## src/rtl/pipeline_hazard_ctrl.sv

```systemverilog
// Front-end pipeline control: load-use stalls, taken-branch flushes and data-memory freezes
// for the IF/ID/EX stages, plus saturating stall/flush performance counters.
module pipeline_hazard_ctrl #(
    parameter int unsigned BR_PENALTY = 1,
    parameter int unsigned CNT_W      = 32
) (
    input  logic             clk,
    input  logic             rst,
    input  logic [4:0]       id_rs1,
    input  logic [4:0]       id_rs2,
    input  logic             id_use_rs1,
    input  logic             id_use_rs2,
    input  logic [4:0]       ex_rd,
    input  logic             ex_mem_rd,
    input  logic             branch_taken,
    input  logic             dmem_busy,
    input  logic             cnt_clr,
    output logic             pc_en,
    output logic             branch_ctr,
    output logic             ifid_en,
    output logic             ifid_flush,
    output logic             idex_en,
    output logic             idex_flush,
    output logic [CNT_W-1:0] stall_cnt,
    output logic [CNT_W-1:0] flush_cnt
);

    localparam int unsigned BW = (BR_PENALTY > 0) ? $clog2(BR_PENALTY + 1) : 1;
    localparam logic [BW-1:0] Penalty = BW'(BR_PENALTY);

    typedef enum logic [1:0] {
        StRun,
        StBrFlush,
        StMemWait
    } state_e;

    state_e           state_q, state_d;
    logic [BW-1:0]    bubble_q, bubble_d;
    logic [CNT_W-1:0] stall_q, stall_d;
    logic [CNT_W-1:0] flush_q, flush_d;
    logic             hazard;
    logic             in_flush;
    logic             accept_br;

    assign hazard = ex_mem_rd && (ex_rd != 5'd0) &&
                    ((id_use_rs1 && (id_rs1 == ex_rd)) || (id_use_rs2 && (id_rs2 == ex_rd)));

    // MEM_WAIT resumes as BR_FLUSH when bubbles were pending at the time the freeze began.
    assign in_flush = (state_q != StRun) && (bubble_q != '0);

    always_comb begin
        pc_en      = 1'b1;
        branch_ctr = 1'b0;
        ifid_en    = 1'b1;
        ifid_flush = 1'b0;
        idex_en    = 1'b1;
        idex_flush = 1'b0;
        accept_br  = 1'b0;
        state_d    = state_q;
        bubble_d   = bubble_q;
        if (rst) begin
            pc_en      = 1'b0;
            ifid_en    = 1'b0;
            idex_en    = 1'b0;
            ifid_flush = 1'b1;
            idex_flush = 1'b1;
            state_d    = StRun;
            bubble_d   = '0;
        end else if (dmem_busy) begin
            pc_en   = 1'b0;
            ifid_en = 1'b0;
            idex_en = 1'b0;
            state_d = StMemWait;
        end else if (branch_taken) begin
            branch_ctr = 1'b1;
            ifid_flush = 1'b1;
            idex_flush = 1'b1;
            accept_br  = 1'b1;
            bubble_d   = Penalty;
            state_d    = (BR_PENALTY > 0) ? StBrFlush : StRun;
        end else if (in_flush) begin
            ifid_flush = 1'b1;
            bubble_d   = bubble_q - BW'(1);
            state_d    = (bubble_q == BW'(1)) ? StRun : StBrFlush;
        end else if (hazard) begin
            pc_en      = 1'b0;
            ifid_en    = 1'b0;
            idex_flush = 1'b1;
            state_d    = StRun;
        end else begin
            state_d = StRun;
        end
    end

    always_comb begin
        stall_d = stall_q;
        flush_d = flush_q;
        if (rst || cnt_clr) begin
            stall_d = '0;
            flush_d = '0;
        end else begin
            if (!pc_en && (stall_q != '1)) begin
                stall_d = stall_q + CNT_W'(1);
            end
            if (accept_br && (flush_q != '1)) begin
                flush_d = flush_q + CNT_W'(1);
            end
        end
    end

    always_ff @(posedge clk) begin
        if (rst) begin
            state_q  <= StRun;
            bubble_q <= '0;
            stall_q  <= '0;
            flush_q  <= '0;
        end else begin
            state_q  <= state_d;
            bubble_q <= bubble_d;
            stall_q  <= stall_d;
            flush_q  <= flush_d;
        end
    end

    assign stall_cnt = stall_q;
    assign flush_cnt = flush_q;

endmodule

```

## config.mk

```make
export PLATFORM = ihp-sg13g2
export DESIGN_NAME = pipeline_hazard_ctrl
export DESIGN_NICKNAME = d
export VERILOG_FILES = /design/src/rtl/pipeline_hazard_ctrl.sv
export SDC_FILE = /design/constraint.sdc
export NUM_CORES = 1
export LEC_CHECK = 0
export BUFFER_PORTS_ARGS = -buffer_cell sg13g2_buf_2
export CAP_MARGIN = 15
export CORE_ASPECT_RATIO = 1.25
export CORE_UTILIZATION = 45
export CTS_CLUSTER_DIAMETER = 100
export DETAILED_ROUTE_END_ITERATION = 10
export GPL_TIMING_DRIVEN = 0
export PLACE_DENSITY = 0.69
export SLEW_MARGIN = 40
export SYNTH_ARGS = -nofsm -noshare
export SYNTH_HDL_FRONTEND = slang
export SYNTH_SLANG_ARGS = --single-unit
export TNS_END_PERCENT = 5
```

## constraint.sdc

```tcl
create_clock -name clk -period 3.6 [get_ports clk]
set_clock_uncertainty 0.1 [all_clocks]
set_input_delay 0.54 -clock clk [delete_from_list [all_inputs] [get_ports clk]]
set_output_delay 0.54 -clock clk [all_outputs]
set_load 0.05 [all_outputs]
```

### After elaboration in Yosys (flattened, before gate mapping)

Cells that the tools add are included.

| storage, ports and cells | value |
|---|---|
| register bits after elaboration | 67 |
| bits in latches | 0 |
| RAM bits | 0 |
| bits in read-only memories | 0 |
| bits of input ports | 23 |
| output and inout port bits | 70 |
| logic and storage cells | 54 |
| memories | 0 |

| cells by class | value |
|---|---|
| $add $sub $neg | 3 |
| multiply operators | 0 |
| divide/modulo/power cells | 0 |
| order comparisons | 0 |
| eq/ne operators | 4 |
| shift operators | 0 |
| muxes and demuxes | 25 |
| bitwise logic cells | 1 |
| reduce and logical (&&, ||, !) cells | 16 |

Operator list:

| kind | count |
|---|---|
| 32-bit by 1-bit adder with 32-bit output (second input constant) | 2 |
| 32-bit != test (second input constant) | 2 |
| 1-bit two-way mux | 24 |
| 5-bit == test | 2 |
| 1-bit logical AND | 7 |
| 5-bit nonzero test | 1 |
| 2-bit nonzero test | 2 |
| 2-bit OR reduction | 2 |
| 1-bit logical OR | 2 |
| 2-bit two-way mux | 1 |
| 2-bit AND reduction | 1 |
| 1-bit zero test | 1 |
| 1-bit inverter | 1 |
| 1-bit subtractor (second input constant) | 1 |

### Logic depth before layout (Yosys ltp)

Gate-level depths: netlist of the first run.

| logic depth | value |
|---|---|
| depth after elaboration | 11 |
| mapped depth | 10 |

### Worst setup path before layout of the first run

Ideal clock, no wire load.

| timing path | value |
|---|---|
| path kind | input -> output |
| from | input port ex_rd[0] |
| to | output port pc_en |
| arrival | 1.719 ns |
| path slack | 1.241 ns |
| stages on the path | 8 |
| path buffers | 3 |
| path through | xor2_1 > nor4_1 > a221oi_1 > buf_2 > buf_2 > nor2_1 > inv_1 > buf_1 |

| on the way | value |
|---|---|
| longest elaborated chain between the ends | 9 |

RTL lines:

| item | line | text |
|---|---|---|
| start: declaration | 13 | `input logic [4:0] ex_rd,` |
| 5-bit == test | 46 | `((id_use_rs1 && (id_rs1 == ex_rd)) \|\| (id_use_rs2 && (id_rs2 == ex_rd)));` |
| 1-bit logical AND | 46 |  |
| 1-bit logical OR | 46 |  |
| 1-bit logical AND * | 45 | `assign hazard = ex_mem_rd && (ex_rd != 5'd0) &&` |
| 1-bit two-way mux * (5 in series) | n/a |  |
| end: declaration | 18 | `output logic pc_en,` |

Every way passes the cells marked *; elsewhere a longest branch is shown, timed or not.

### Worst setup path after layout of the first run

| timing path | value |
|---|---|
| from | input port ex_rd[3] |
| to | output port pc_en |

| on the way | value |
|---|---|
| longest elaborated chain between the ends | 9 |

RTL lines:

| item | line | text |
|---|---|---|
| 5-bit == test | 46 |  |
| 1-bit logical AND | 46 |  |
| 1-bit logical OR | 46 |  |
| 1-bit logical AND * | 45 |  |
| 1-bit two-way mux * | 85 | `end else if (hazard) begin` |
| 1-bit two-way mux * | 81 | `end else if (in_flush) begin` |
| 1-bit two-way mux * | 74 | `end else if (branch_taken) begin` |
| 1-bit two-way mux * | 69 | `end else if (dmem_busy) begin` |
| 1-bit two-way mux * | 61 | `if (rst) begin` |

Marked as above.

==> results of run 1 <==
-- critical path, cell delays in order --
cell	delay [ns]
buf_2	0.08
xor2_1	0.11
nor4_1	0.24
a221oi_1	0.15
buf_2	0.14
buf_2	0.10
buf_1	0.15
nor2_1	0.21
inv_1	0.08
buf_1	0.08
buf_2	0.14
-- routing by layer --
layer	vias to the layer above	share of wire, %
Metal5	-	0.037
Metal4	2	3.3
Metal3	59	38
Metal2	1425	58
Metal1	1811	-
-- power breakdown --
part / switching [mW] / internal (mW)
Clock: 0.222 / 0.346
Combinational: 0.0461 / 0.0224
Sequential: 0.00165 / 1.01
-- final cells by class --
type	instances	area share, %
Sequential cell	67	37.5
Multi-Input combinational cell	303	36.8
Timing Repair Buffer	104	10.5
Tie cell	67	5.56
Clock buffer	17	4.48
Buffer	26	3.26
Inverter	17	1.06
Clock inverter	13	0.809
-- how the worst max path moves through the flow --
stage | slack [ns] | to
final | 0.97 | pc_en
after global routing | 0.86 | pc_en
after CTS | 0.98 | pc_en
after detailed placement | 0.98 | pc_en
after global placement | 1.13 | pc_en
after floorplan | 1.24 | pc_en
-- cell usage in the layout, fill, tap and decap left out, types with 15 or more instances in the layout --
cell type,netlist,routed
dfrbpq_1,67,67
nand3_1,23,23
tiehi,1,67
xnor2_1,18,18
buf_1,14,26
inv_1,17,30
nand2_1,20,20
and2_1,15,15
buf_8,4,20
a21oi_1,24,24
xor2_1,29,29
buf_2,5,97
nor2_1,54,54
o21ai_1,18,18
nand4_1,22,22
-- state kept, by name, summed over array words and instances (netlist names) --
name	cells
stall_cnt	32
flush_cnt	32
state_q	2
bubble_q	1
-- per-stage QoR --
stage	hold WS, ns	area, sq um
final	0.203	8750
after detailed placement	0.196	8280
after floorplan	0.180	7360
after CTS	0.207	8750
after global routing	0.226	8750
after global placement	0.196	8200
-- cells by family after synthesis --
| group | share of synthesized area, % |
|---|---|
| AND/OR/NAND/NOR | 29.5 |
| flip-flops | 47.7 |
| XOR/XNOR | 9.91 |
| AO/OA/AOI/OAI | 6.27 |
| buffers and inverters | 5.48 |
| multiplexers | 1.05 |
| other | 0.105 |
==> results.py, run 1 <==
metrics = {
    "outcome": {
        "outcome": "finished, violations left",
        "violations": "fanout limit",
    },
    "setup_path": {
        "r2r_end": "stall_cnt[14]$_SDFFE_PP0P_",
        "rr_worst_depth": 10,
        "worstSetupStartpoint": "ex_rd[3]",
        "worstPathArrival_ns": 1.99,
        "reg2reg_from": "stall_cnt[24]$_SDFFE_PP0P_",
        "reg2reg_slack_ns": 1.69,
        "crit_fanout": 8,
        "startpoint_type": "primary input",
        "crit_required_ns": 2.96,
        "end_kind": "output port",
        "crit_type": "primary input to output port",
    },
    "route": {
        "metal4_length_um": 445,
        "vias": 3297,
        "route.metal3.wl_mm": 5.11,
        "metal2Wirelength_mm": 7.84,
        "vias_per_cell": 5.37,
        "ant_nets": 0,
        "drt_iter0_drc": 190,
        "drt_drc_violations_left": 0,
        "wl_per_cell_um": 21.8,
        "first_pass_iters": 4,
        "routed_wirelength_mm": 13.4,
    },
    "placement": {
        "place.gp.congestion": 0.492,
        "dp.final_hpwl_mm": 10.7,
        "dp.cells": 584,
        "port_buffers": 92,
        "dp_slack_ns": 0.975,
    },
    "cells_and_area": {
        "final_nets": 626,
        "drive_above_1_share_pct": 21.3,
        "finalNonFillerCells": 614,
        "fillers": 837,
        "antenna_cells": 0,
        "final_util_pct": 58.5,
        "synthToLayoutAreaGrowth_pct": 27.1,
        "seqCellArea_sq_um": 3280,
        "multi_input_area_sq_um": 3220,
    },
    "timing": {
        "slew_violations": 0,
        "finalSetupTns_ns": 0,
        "worst_slew_pin_slew_ns": 0.369,
        "relSlewSlack_pct": 85.3,
        "hold_viol": 0,
        "fin_crit_ns": 2.63,
        "period_share_pct": 73.2,
        "drv_fanout": 1,
        "maxClockFrequency_mhz": 380,
        "setup_viol": 0,
        "rsz0062_at_grt": "no",
        "worst_slack_ns": 0.966,
    },
    "clock_network": {
        "cts_resized": 0,
        "insertion_delay_ns": 0.34,
        "cts_buffer_depth": 2,
        "clk_pin_slew_ns": 0.03,
        "cts_hold_buf": 0,
        "cts_tree": "done",
        "cts_made_buffers": 17,
        "cts.sinks": 67,
        "h-tree-depth": 4,
        "root_buffer": "buf_4",
        "cts_setup_buffers": 0,
    },
    "global_route": {
        "antenna_found_initial": 0,
        "grt.overflow.total": 0,
        "grt_pass1_wl_mm": 21.3,
        "grt_use_total_pct": 7.45,
        "metal4_usage_pct": 0.235,
        "use_metal2_pct": 20.9,
        "grt_pass1_vias": 3310,
        "grt_max_degree": 17,
        "grt_busiest_layer": "Metal2",
        "metal3_usage_pct": 10.1,
    },
    "logic_synthesis": {
        "synth.most_common_cell": "dfrbpq_1",
        "synth_warnings": 1,
        "ys.flop_type": "dfrbpq_1",
        "yosys-top-cells-area": "dfrbpq_1, xor2_1, nor2_1",
        "synth_top_area_share_pct": 47.7,
        "synthTopCellsByCount": "dfrbpq_1, nor2_1, xor2_1",
        "synth_cells": 414,
        "synth_top_cell_by_area": "dfrbpq_1",
        "netlist_area_sq_um": 6880,
        "synth_seq_area_share_pct": 47.7,
        "syn_avg_cell_area_sq_um": 16.6,
        "synth-seq-cells": 67,
        "ys_types": 34,
    },
    "flow_run": {
        "max-cap-violations": 0,
    },
    "worst_hold_path": {
        "hp-class": "flip-flop to flip-flop",
        "whs_endpoint": "bubble_q$_SDFFE_PP0P_",
        "min_from": "bubble_q$_SDFFE_PP0P_",
        "hold_depth": 2,
    },
    "floorplanning": {
        "rows": 36,
        "nWellTaps": 0,
        "initial_core_util_pct": 46.0,
        "fp.coreArea_sq_um": 15000,
        "die_x_um": 146,
        "die-area_sq_um": 25200,
        "boundaryPins": 93,
        "dieHeight_um": 173,
    },
    "power_and_ir_drop": {
        "ir_drop_v": 0.00371,
        "p_per_area_nw_per_um2": 188,
        "total_power_mw": 1.65,
        "leakagePower_nw": 426,
    },
}
Note: power is estimated with default switching activity, not from simulation.
==> run 2: changes to the inputs <==
--- a/config.mk
+++ b/config.mk
@@ -5,6 +5,7 @@
 export SDC_FILE = /design/constraint.sdc
 export NUM_CORES = 1
 export LEC_CHECK = 0
+export ABC_AREA = 1
 export BUFFER_PORTS_ARGS = -buffer_cell sg13g2_buf_2
 export CAP_MARGIN = 15
 export CORE_ASPECT_RATIO = 1.25
@@ -12,7 +13,7 @@
 export CTS_CLUSTER_DIAMETER = 100
 export DETAILED_ROUTE_END_ITERATION = 10
 export GPL_TIMING_DRIVEN = 0
-export PLACE_DENSITY = 0.69
+export PLACE_DENSITY = 0.68
 export SLEW_MARGIN = 40
 export SYNTH_ARGS = -nofsm -noshare
 export SYNTH_HDL_FRONTEND = slang
==> constraint.sdc (replaced) <==
create_clock -name clk -period 2.7 [get_ports clk]
set_clock_uncertainty 0.1 [all_clocks]
set_input_delay 0.405 -clock clk [delete_from_list [all_inputs] [get_ports clk]]
set_output_delay 0.405 -clock clk [all_outputs]
set_load 0.05 [all_outputs]
==> run 2 against run 1 <==
The flow still finishes with violations (fanout limit); sequential share of layout area down 3.5 points; core utilization rose by 5.2 points; global-route usage increased by 1.4 points; clock power rose by 34%; via count up 23%; critical path depth grew 4; design area rose by 11%; largest cell class is now multi-input gates.
==> results.py, run 2 <==
metrics = {
    "global_route": {
        "antenna_found_initial": 0,
        "grt_pass1_wl_mm": 25.7,
        "grt_max_degree": 17,
        "grt_use_total_pct": 8.84,
        "grt.overflow.total": 0,
        "grt_pass1_vias": 3879,
    },
    "clock_network": {
        "insertion_delay_ns": 0.34,
        "h-tree-depth": 4,
        "cts_made_buffers": 17,
        "root_buffer": "buf_4",
        "cts_hold_buf": 0,
        "cts_buffer_depth": 2,
        "clk_pin_slew_ns": 0.03,
        "cts_tree": "done",
        "cts.sinks": 67,
    },
    "timing": {
        "relSlewSlack_pct": 90.5,
        "setup_viol": 0,
        "worst_slew_pin_slew_ns": 0.237,
        "maxClockFrequency_mhz": 372,
        "slew_violations": 0,
        "hold_viol": 0,
        "drv_fanout": 1,
        "period_share_pct": 99.6,
        "fin_crit_ns": 2.69,
        "rsz0062_at_grt": "yes",
    },
    "setup_path": {
        "slowest_delay_ns": 0.23,
        "crit_path_top_delay_cell": "nand4_1",
        "startpoint_type": "flip-flop",
        "reg2reg_slack_ns": 0.01,
        "rr_worst_depth": 15,
        "crit_required_ns": 2.82,
        "crit_chain": "buf_8 -> nand3_1 -> nor3_2 -> nand4_1 -> nor3_2 -> nand4_1 -> nor3_2 -> nand4_1 -> buf_2 -> nor3_2 -> nand4_1 -> nor3_2 -> nand4_1 -> nor3_1 -> nor2_1",
        "crit_type": "flip-flop to flip-flop",
        "reg2reg_from": "stall_cnt[1]$_SDFFE_PP0P_",
        "worstPathArrival_ns": 2.81,
        "r2r_end": "stall_cnt[30]$_SDFFE_PP0P_",
        "crit_fanout": 3,
        "end_kind": "flip-flop",
    },
    "cells_and_area": {
        "final_util_pct": 63.7,
        "finalNonFillerCells": 758,
        "layout_common_cells": "buf_2, nand2_1, inv_1",
        "antenna_cells": 0,
        "layout_commonest_cell": "buf_2",
        "final_nets": 770,
        "drive_above_1_share_pct": 23.6,
        "synthToLayoutAreaGrowth_pct": 36.0,
        "fillers": 822,
    },
    "worst_hold_path": {
        "hp-class": "primary input to flip-flop",
        "hold_depth": 2,
        "min_from": "rst",
        "whs_endpoint": "state_q[1]$_SDFF_PP0_",
    },
    "logic_synthesis": {
        "ys_types": 30,
        "synth-seq-cells": 67,
        "syn_avg_cell_area_sq_um": 14.2,
        "synth_top_cell_by_area": "dfrbpq_1",
        "synth_top_area_share_pct": 46.1,
        "ys.flop_type": "dfrbpq_1",
        "synthTopCellsByCount": "nand2_1, dfrbpq_1, inv_1",
        "synth_cells": 501,
        "synth_warnings": 1,
        "netlist_area_sq_um": 7130,
        "synth.most_common_cell": "nand2_1",
        "synth_seq_area_share_pct": 46.1,
        "yosys-top-cells-area": "dfrbpq_1, nand2_1, a21oi_1",
    },
    "route": {
        "drt_iter0_drc": 343,
        "first_pass_iters": 4,
        "wl_per_cell_um": 22.1,
        "drt_drc_violations_left": 0,
        "vias_per_cell": 5.34,
        "vias": 4049,
        "routed_wirelength_mm": 16.8,
        "ant_nets": 0,
    },
    "outcome": {
        "outcome": "finished, violations left",
        "violations": "fanout limit",
    },
    "floorplanning": {
        "nWellTaps": 0,
        "die-area_sq_um": 25900,
        "die_x_um": 148,
        "fp.coreArea_sq_um": 15200,
        "boundaryPins": 93,
        "initial_core_util_pct": 46.8,
        "dieHeight_um": 176,
        "rows": 36,
    },
    "flow_run": {
        "max-cap-violations": 0,
    },
    "power_and_ir_drop": {
        "total_power_mw": 2.31,
        "p_per_area_nw_per_um2": 238,
        "ir_drop_v": 0.00327,
        "leakagePower_nw": 397,
    },
    "placement": {
        "port_buffers": 92,
        "dp.cells": 680,
        "place.gp.congestion": 0.506,
        "dp.final_hpwl_mm": 12.6,
    },
}
[run 2: cell types whose count changed after synthesis, moves of 10 or more]
cell     delta
a21oi_1    +25
and2_1     -13
inv_1      +43
nand2_1    +69
nand3_1    +14
nor2_1     -10
nor2b_1    +18
or3_1      -12
xor2_1     -26
[run 2: cell type report]
type / count / area, sq um / area share [%]
flip-flops and latches: 67 / 3290 / 34.0
repair buffers: 161 / 1530 / 15.8
inverters: 61 / 348 / 3.59
plain buffers: 20 / 234 / 2.41
clock buffers: 17 / 392 / 4.04
multi-input cells: 352 / 3330 / 34.4
clock inverters: 13 / 70.8 / 0.730
tie cells: 67 / 486 / 5.02
[run 2: cell families after synthesis]
logic type	synth area share (%)
xor+xnor	5.91
buf+inv	7.66
other cells	0.102
simple gates	31.3
compound gates	8.93
flops	46.1
[run 2: worst max-delay path: cells and delay by family (launching register included)]
kind                   cells  cell delay, ns
and+or+nand+nor           13            2.08
DFF                        1            0.20
buffers and inverters      2            0.20
[run 2: where the power goes]
part / internal, mW / total [mW] / switching, mW
combinational: 0.0676 / 0.180 / 0.112
sequential: 1.36 / 1.37 / 0.00927
clock: 0.461 / 0.759 / 0.298
[run 2: per-layer routing]
| metal | vias up | wire (um) | track usage (%) |
|---|---|---|---|
| Metal1 | 2126 | - | - |
| Metal2 | 1789 | 9590 | 24.1 |
| Metal3 | 134 | 6460 | 12.3 |
| Metal4 | 0 | 716 | 0.369 |
| Metal5 | - | 0 | 0 |
[run 2: what timing repair did]
action / 4_1_cts / 5_1_grt
resized for setup: 19 / 37
setup buffers: 32 / 19
pin swaps: 14 / 25
setup endpoints to repair: 60 / 62
endpoints found under the hold margin: 0 / 0
[run 2: worst max-delay path by stage]
stage | slack (ns) | start | end | depth (start not counted)
floorplan | 0.20 | stall_cnt[0]$_SDFFE_PP0P_ | stall_cnt[30]$_SDFFE_PP0P_ | 13
global placement | -0.05 | stall_cnt[0]$_SDFFE_PP0P_ | stall_cnt[4]$_SDFFE_PP0P_ | 16
detailed placement | -0.43 | flush_cnt[1]$_SDFFE_PP0P_ | flush_cnt[24]$_SDFFE_PP0P_ | 22
CTS | -0.05 | stall_cnt[0]$_SDFFE_PP0P_ | stall_cnt[30]$_SDFFE_PP0P_ | 14
global route | -0.14 | stall_cnt[1]$_SDFFE_PP0P_ | stall_cnt[30]$_SDFFE_PP0P_ | 15
finish | 0.01 | stall_cnt[1]$_SDFFE_PP0P_ | stall_cnt[30]$_SDFFE_PP0P_ | 15
[run 2: through the flow]
| step | setup TNS [ns] | worst slack [ns] | hold slack [ns] | instance area [sq um] |
|---|---|---|---|---|
| 2_1_floorplan | 0 | 0.196 | 0.180 | 7610 |
| 3_3_place_gp | -0.619 | -0.0535 | 0.188 | 8440 |
| 3_5_place_dp | -14.25 | -0.432 | 0.193 | 8590 |
| 4_1_cts | -0.0828 | -0.0487 | 0.136 | 9330 |
| 5_1_grt | -2.01 | -0.140 | 0.129 | 9690 |
| 6_report | 0 | 0.0112 | 0.150 | 9690 |
==> run 3: changes to the inputs <==
--- a/config.mk
+++ b/config.mk
@@ -13,7 +13,7 @@
 export CTS_CLUSTER_DIAMETER = 100
 export DETAILED_ROUTE_END_ITERATION = 10
 export GPL_TIMING_DRIVEN = 0
-export PLACE_DENSITY = 0.68
+export PLACE_DENSITY_LB_ADDON = 0.2
 export SLEW_MARGIN = 40
 export SYNTH_ARGS = -nofsm -noshare
 export SYNTH_HDL_FRONTEND = slang
==> run 3 against run 2 <==
The run still ends with fanout limit unresolved; combinational power rose by 9%; clock power about the same; routed wire length is 17% higher; setup slack better by 0.022 ns; global-route usage up 1.2 points; via count is 15% higher; clock-buffer cell count unchanged; critical path depth grew 4; non-clock buffer count increased by 80; first-iteration DRC count is 40% higher; design area grew 9.5%; highest routed layer is now Metal5.
==> results.py, run 3 (synthesized netlist as in run 2, its figures left out) <==
metrics = {
    "power_and_ir_drop": {
        "total_power_mw": 2.33,
        "p_clk_share_pct": 32.6,
        "ir_drop_v": 0.00292,
        "p_switching_mw": 0.425,
        "intPower_mw": 1.90,
        "power_frac_comb_pct": 8.5,
        "p_per_area_nw_per_um2": 219,
        "power_frac_seq_pct": 58.9,
        "p_sw_share_pct": 18.3,
        "leakagePower_nw": 357,
    },
    "setup_path": {
        "end_kind": "flip-flop",
        "worstPathArrival_ns": 2.79,
        "crit_type": "flip-flop to flip-flop",
        "startpoint_type": "flip-flop",
        "crit_fanout": 8,
        "crit_required_ns": 2.82,
    },
    "timing": {
        "relSlewSlack_pct": 90.3,
        "period_share_pct": 98.8,
        "worst_slew_pin_slew_ns": 0.244,
        "slew_violations": 0,
        "drv_fanout": 1,
        "maxClockFrequency_mhz": 375,
        "fin_crit_ns": 2.67,
        "setup_viol": 0,
        "hold_viol": 0,
        "rsz0062_at_grt": "yes",
    },
    "cells_and_area": {
        "multi_input_area_sq_um": 3420,
        "final_area_sq_um": 10600,
        "seqCellArea_sq_um": 3290,
        "drive_above_1_share_pct": 24.5,
        "fillers": 748,
        "layout_common_cells": "buf_1, buf_2, nand2_1",
        "antenna_cells": 0,
        "final_nets": 850,
        "synthToLayoutAreaGrowth_pct": 48.9,
        "layout_commonest_cell": "buf_1",
    },
    "floorplanning": {
        "nWellTaps": 0,
        "die_x_um": 148,
        "boundaryPins": 93,
        "die-area_sq_um": 25900,
        "dieHeight_um": 176,
        "fp.coreArea_sq_um": 15200,
        "initial_core_util_pct": 46.8,
        "rows": 36,
    },
    "route": {
        "highest_layer": "Metal5",
        "metal2Wirelength_mm": 10.8,
        "vias": 4659,
        "vias_per_cell": 5.56,
        "drt_drc_violations_left": 0,
        "first_pass_iters": 4,
        "metal4_length_mm": 1.91,
        "drt_iter0_drc": 479,
        "route.metal3.wl_mm": 6.85,
        "ant_nets": 0,
        "wl_per_cell_um": 23.4,
        "routed_wirelength_mm": 19.6,
    },
    "global_route": {
        "antenna_found_initial": 0,
        "grt.overflow.total": 0,
        "grt_pass1_vias": 4461,
        "grt_use_total_pct": 10.0,
        "grt_max_degree": 17,
        "grt_pass1_wl_mm": 29.1,
    },
    "worst_hold_path": {
        "hp-class": "primary input to flip-flop",
    },
    "clock_network": {
        "root_buffer": "buf_4",
        "cts_made_buffers": 17,
        "cts_buffer_depth": 2,
        "cts.sinks": 67,
        "insertion_delay_ns": 0.34,
        "cts_hold_buf": 0,
        "cts_tree": "done",
        "clk_pin_slew_ns": 0.03,
        "h-tree-depth": 4,
    },
    "placement": {
        "place_area_sq_um": 8590,
        "place.gp.congestion": 0.499,
        "port_buffers": 92,
        "dp.final_hpwl_mm": 12.5,
    },
    "flow_run": {
        "max-cap-violations": 0,
    },
    "outcome": {
        "outcome": "finished, violations left",
        "violations": "fanout limit",
    },
}
run 3: path summary, 6_finish.rpt:
kind         slack (ns)                         end  cells past startpoint                       from
max                0.03  stall_cnt[18]$_SDFFE_PP0P_                     19  stall_cnt[0]$_SDFFE_PP0P_
min                0.14       state_q[1]$_SDFF_PP0_                      3                  dmem_busy
max reg2reg        0.03  stall_cnt[18]$_SDFFE_PP0P_                     19  stall_cnt[0]$_SDFFE_PP0P_
min reg2reg        0.20       bubble_q$_SDFFE_PP0P_                      2      bubble_q$_SDFFE_PP0P_
run 3: through the flow:
step / util (%) / instances / worst slack, ns / TNS, ns / hold WS, ns
6_report: 69.7 / 838 / 0.0333 / 0 / 0.145
5_1_grt: 69.7 / 838 / -0.107 / -2.38 / 0.129
4_1_cts: 65.6 / 828 / -0.0407 / -0.0423 / 0.132
3_5_place_dp: 56.5 / 680 / -0.445 / -15.56 / 0.191
3_3_place_gp: 55.5 / 659 / -0.0555 / -0.567 / 0.186
2_1_floorplan: - / 567 / 0.196 / 0 / 0.180
run 3: what timing repair did:
item | in CTS | in global routing
gates resized for setup | 25 | 72
endpoints found under the setup margin | 60 | 62
setup buffers | 119 | 42
pin swaps | 12 | 38
run 3: power groups by stage:
stage	sequential (mW)	combinational, mW	clock [mW]
floorplan	1.40	0.0858	0
CTS	1.37	0.166	0.766
finish	1.37	0.197	0.758
detailed placement	1.38	0.160	0
global placement	1.38	0.150	0
global route	1.37	0.214	0.824
run 3: layout make-up:
class / count / share of cell area, %
repair buffers: 241 / 21.4
clock buffers: 17 / 3.69
flip-flops and latches: 67 / 31.0
multi-input cells: 352 / 32.2
inverters: 61 / 3.26
clock inverters: 13 / 0.667
tie cells: 67 / 4.58
plain buffers: 20 / 3.11
run 3: layer usage:
layer | up-vias | GRT usage (%)
Metal3 | 276 | 12.7
Metal5 | - | 0
Metal4 | 9 | 1.86
Metal2 | 2080 | 27.5
Metal1 | 2294 | -
run 3: critical path, cell delays in order (launching register included):
cell and delay (ns):
dfrbpq_2 0.20, nand2_2 0.06, nor3_2 0.09, nand4_1 0.13, buf_2 0.12, nor3_2 0.14
nand4_1 0.21, nor3_2 0.17, nand4_1 0.18, nor3_2 0.12, nand4_1 0.17, nor3_2 0.15
nand4_1 0.10, buf_2 0.11, buf_8 0.09, nand2_2 0.07, buf_8 0.10, buf_16 0.07
nand2_1 0.07, nor2b_1 0.09
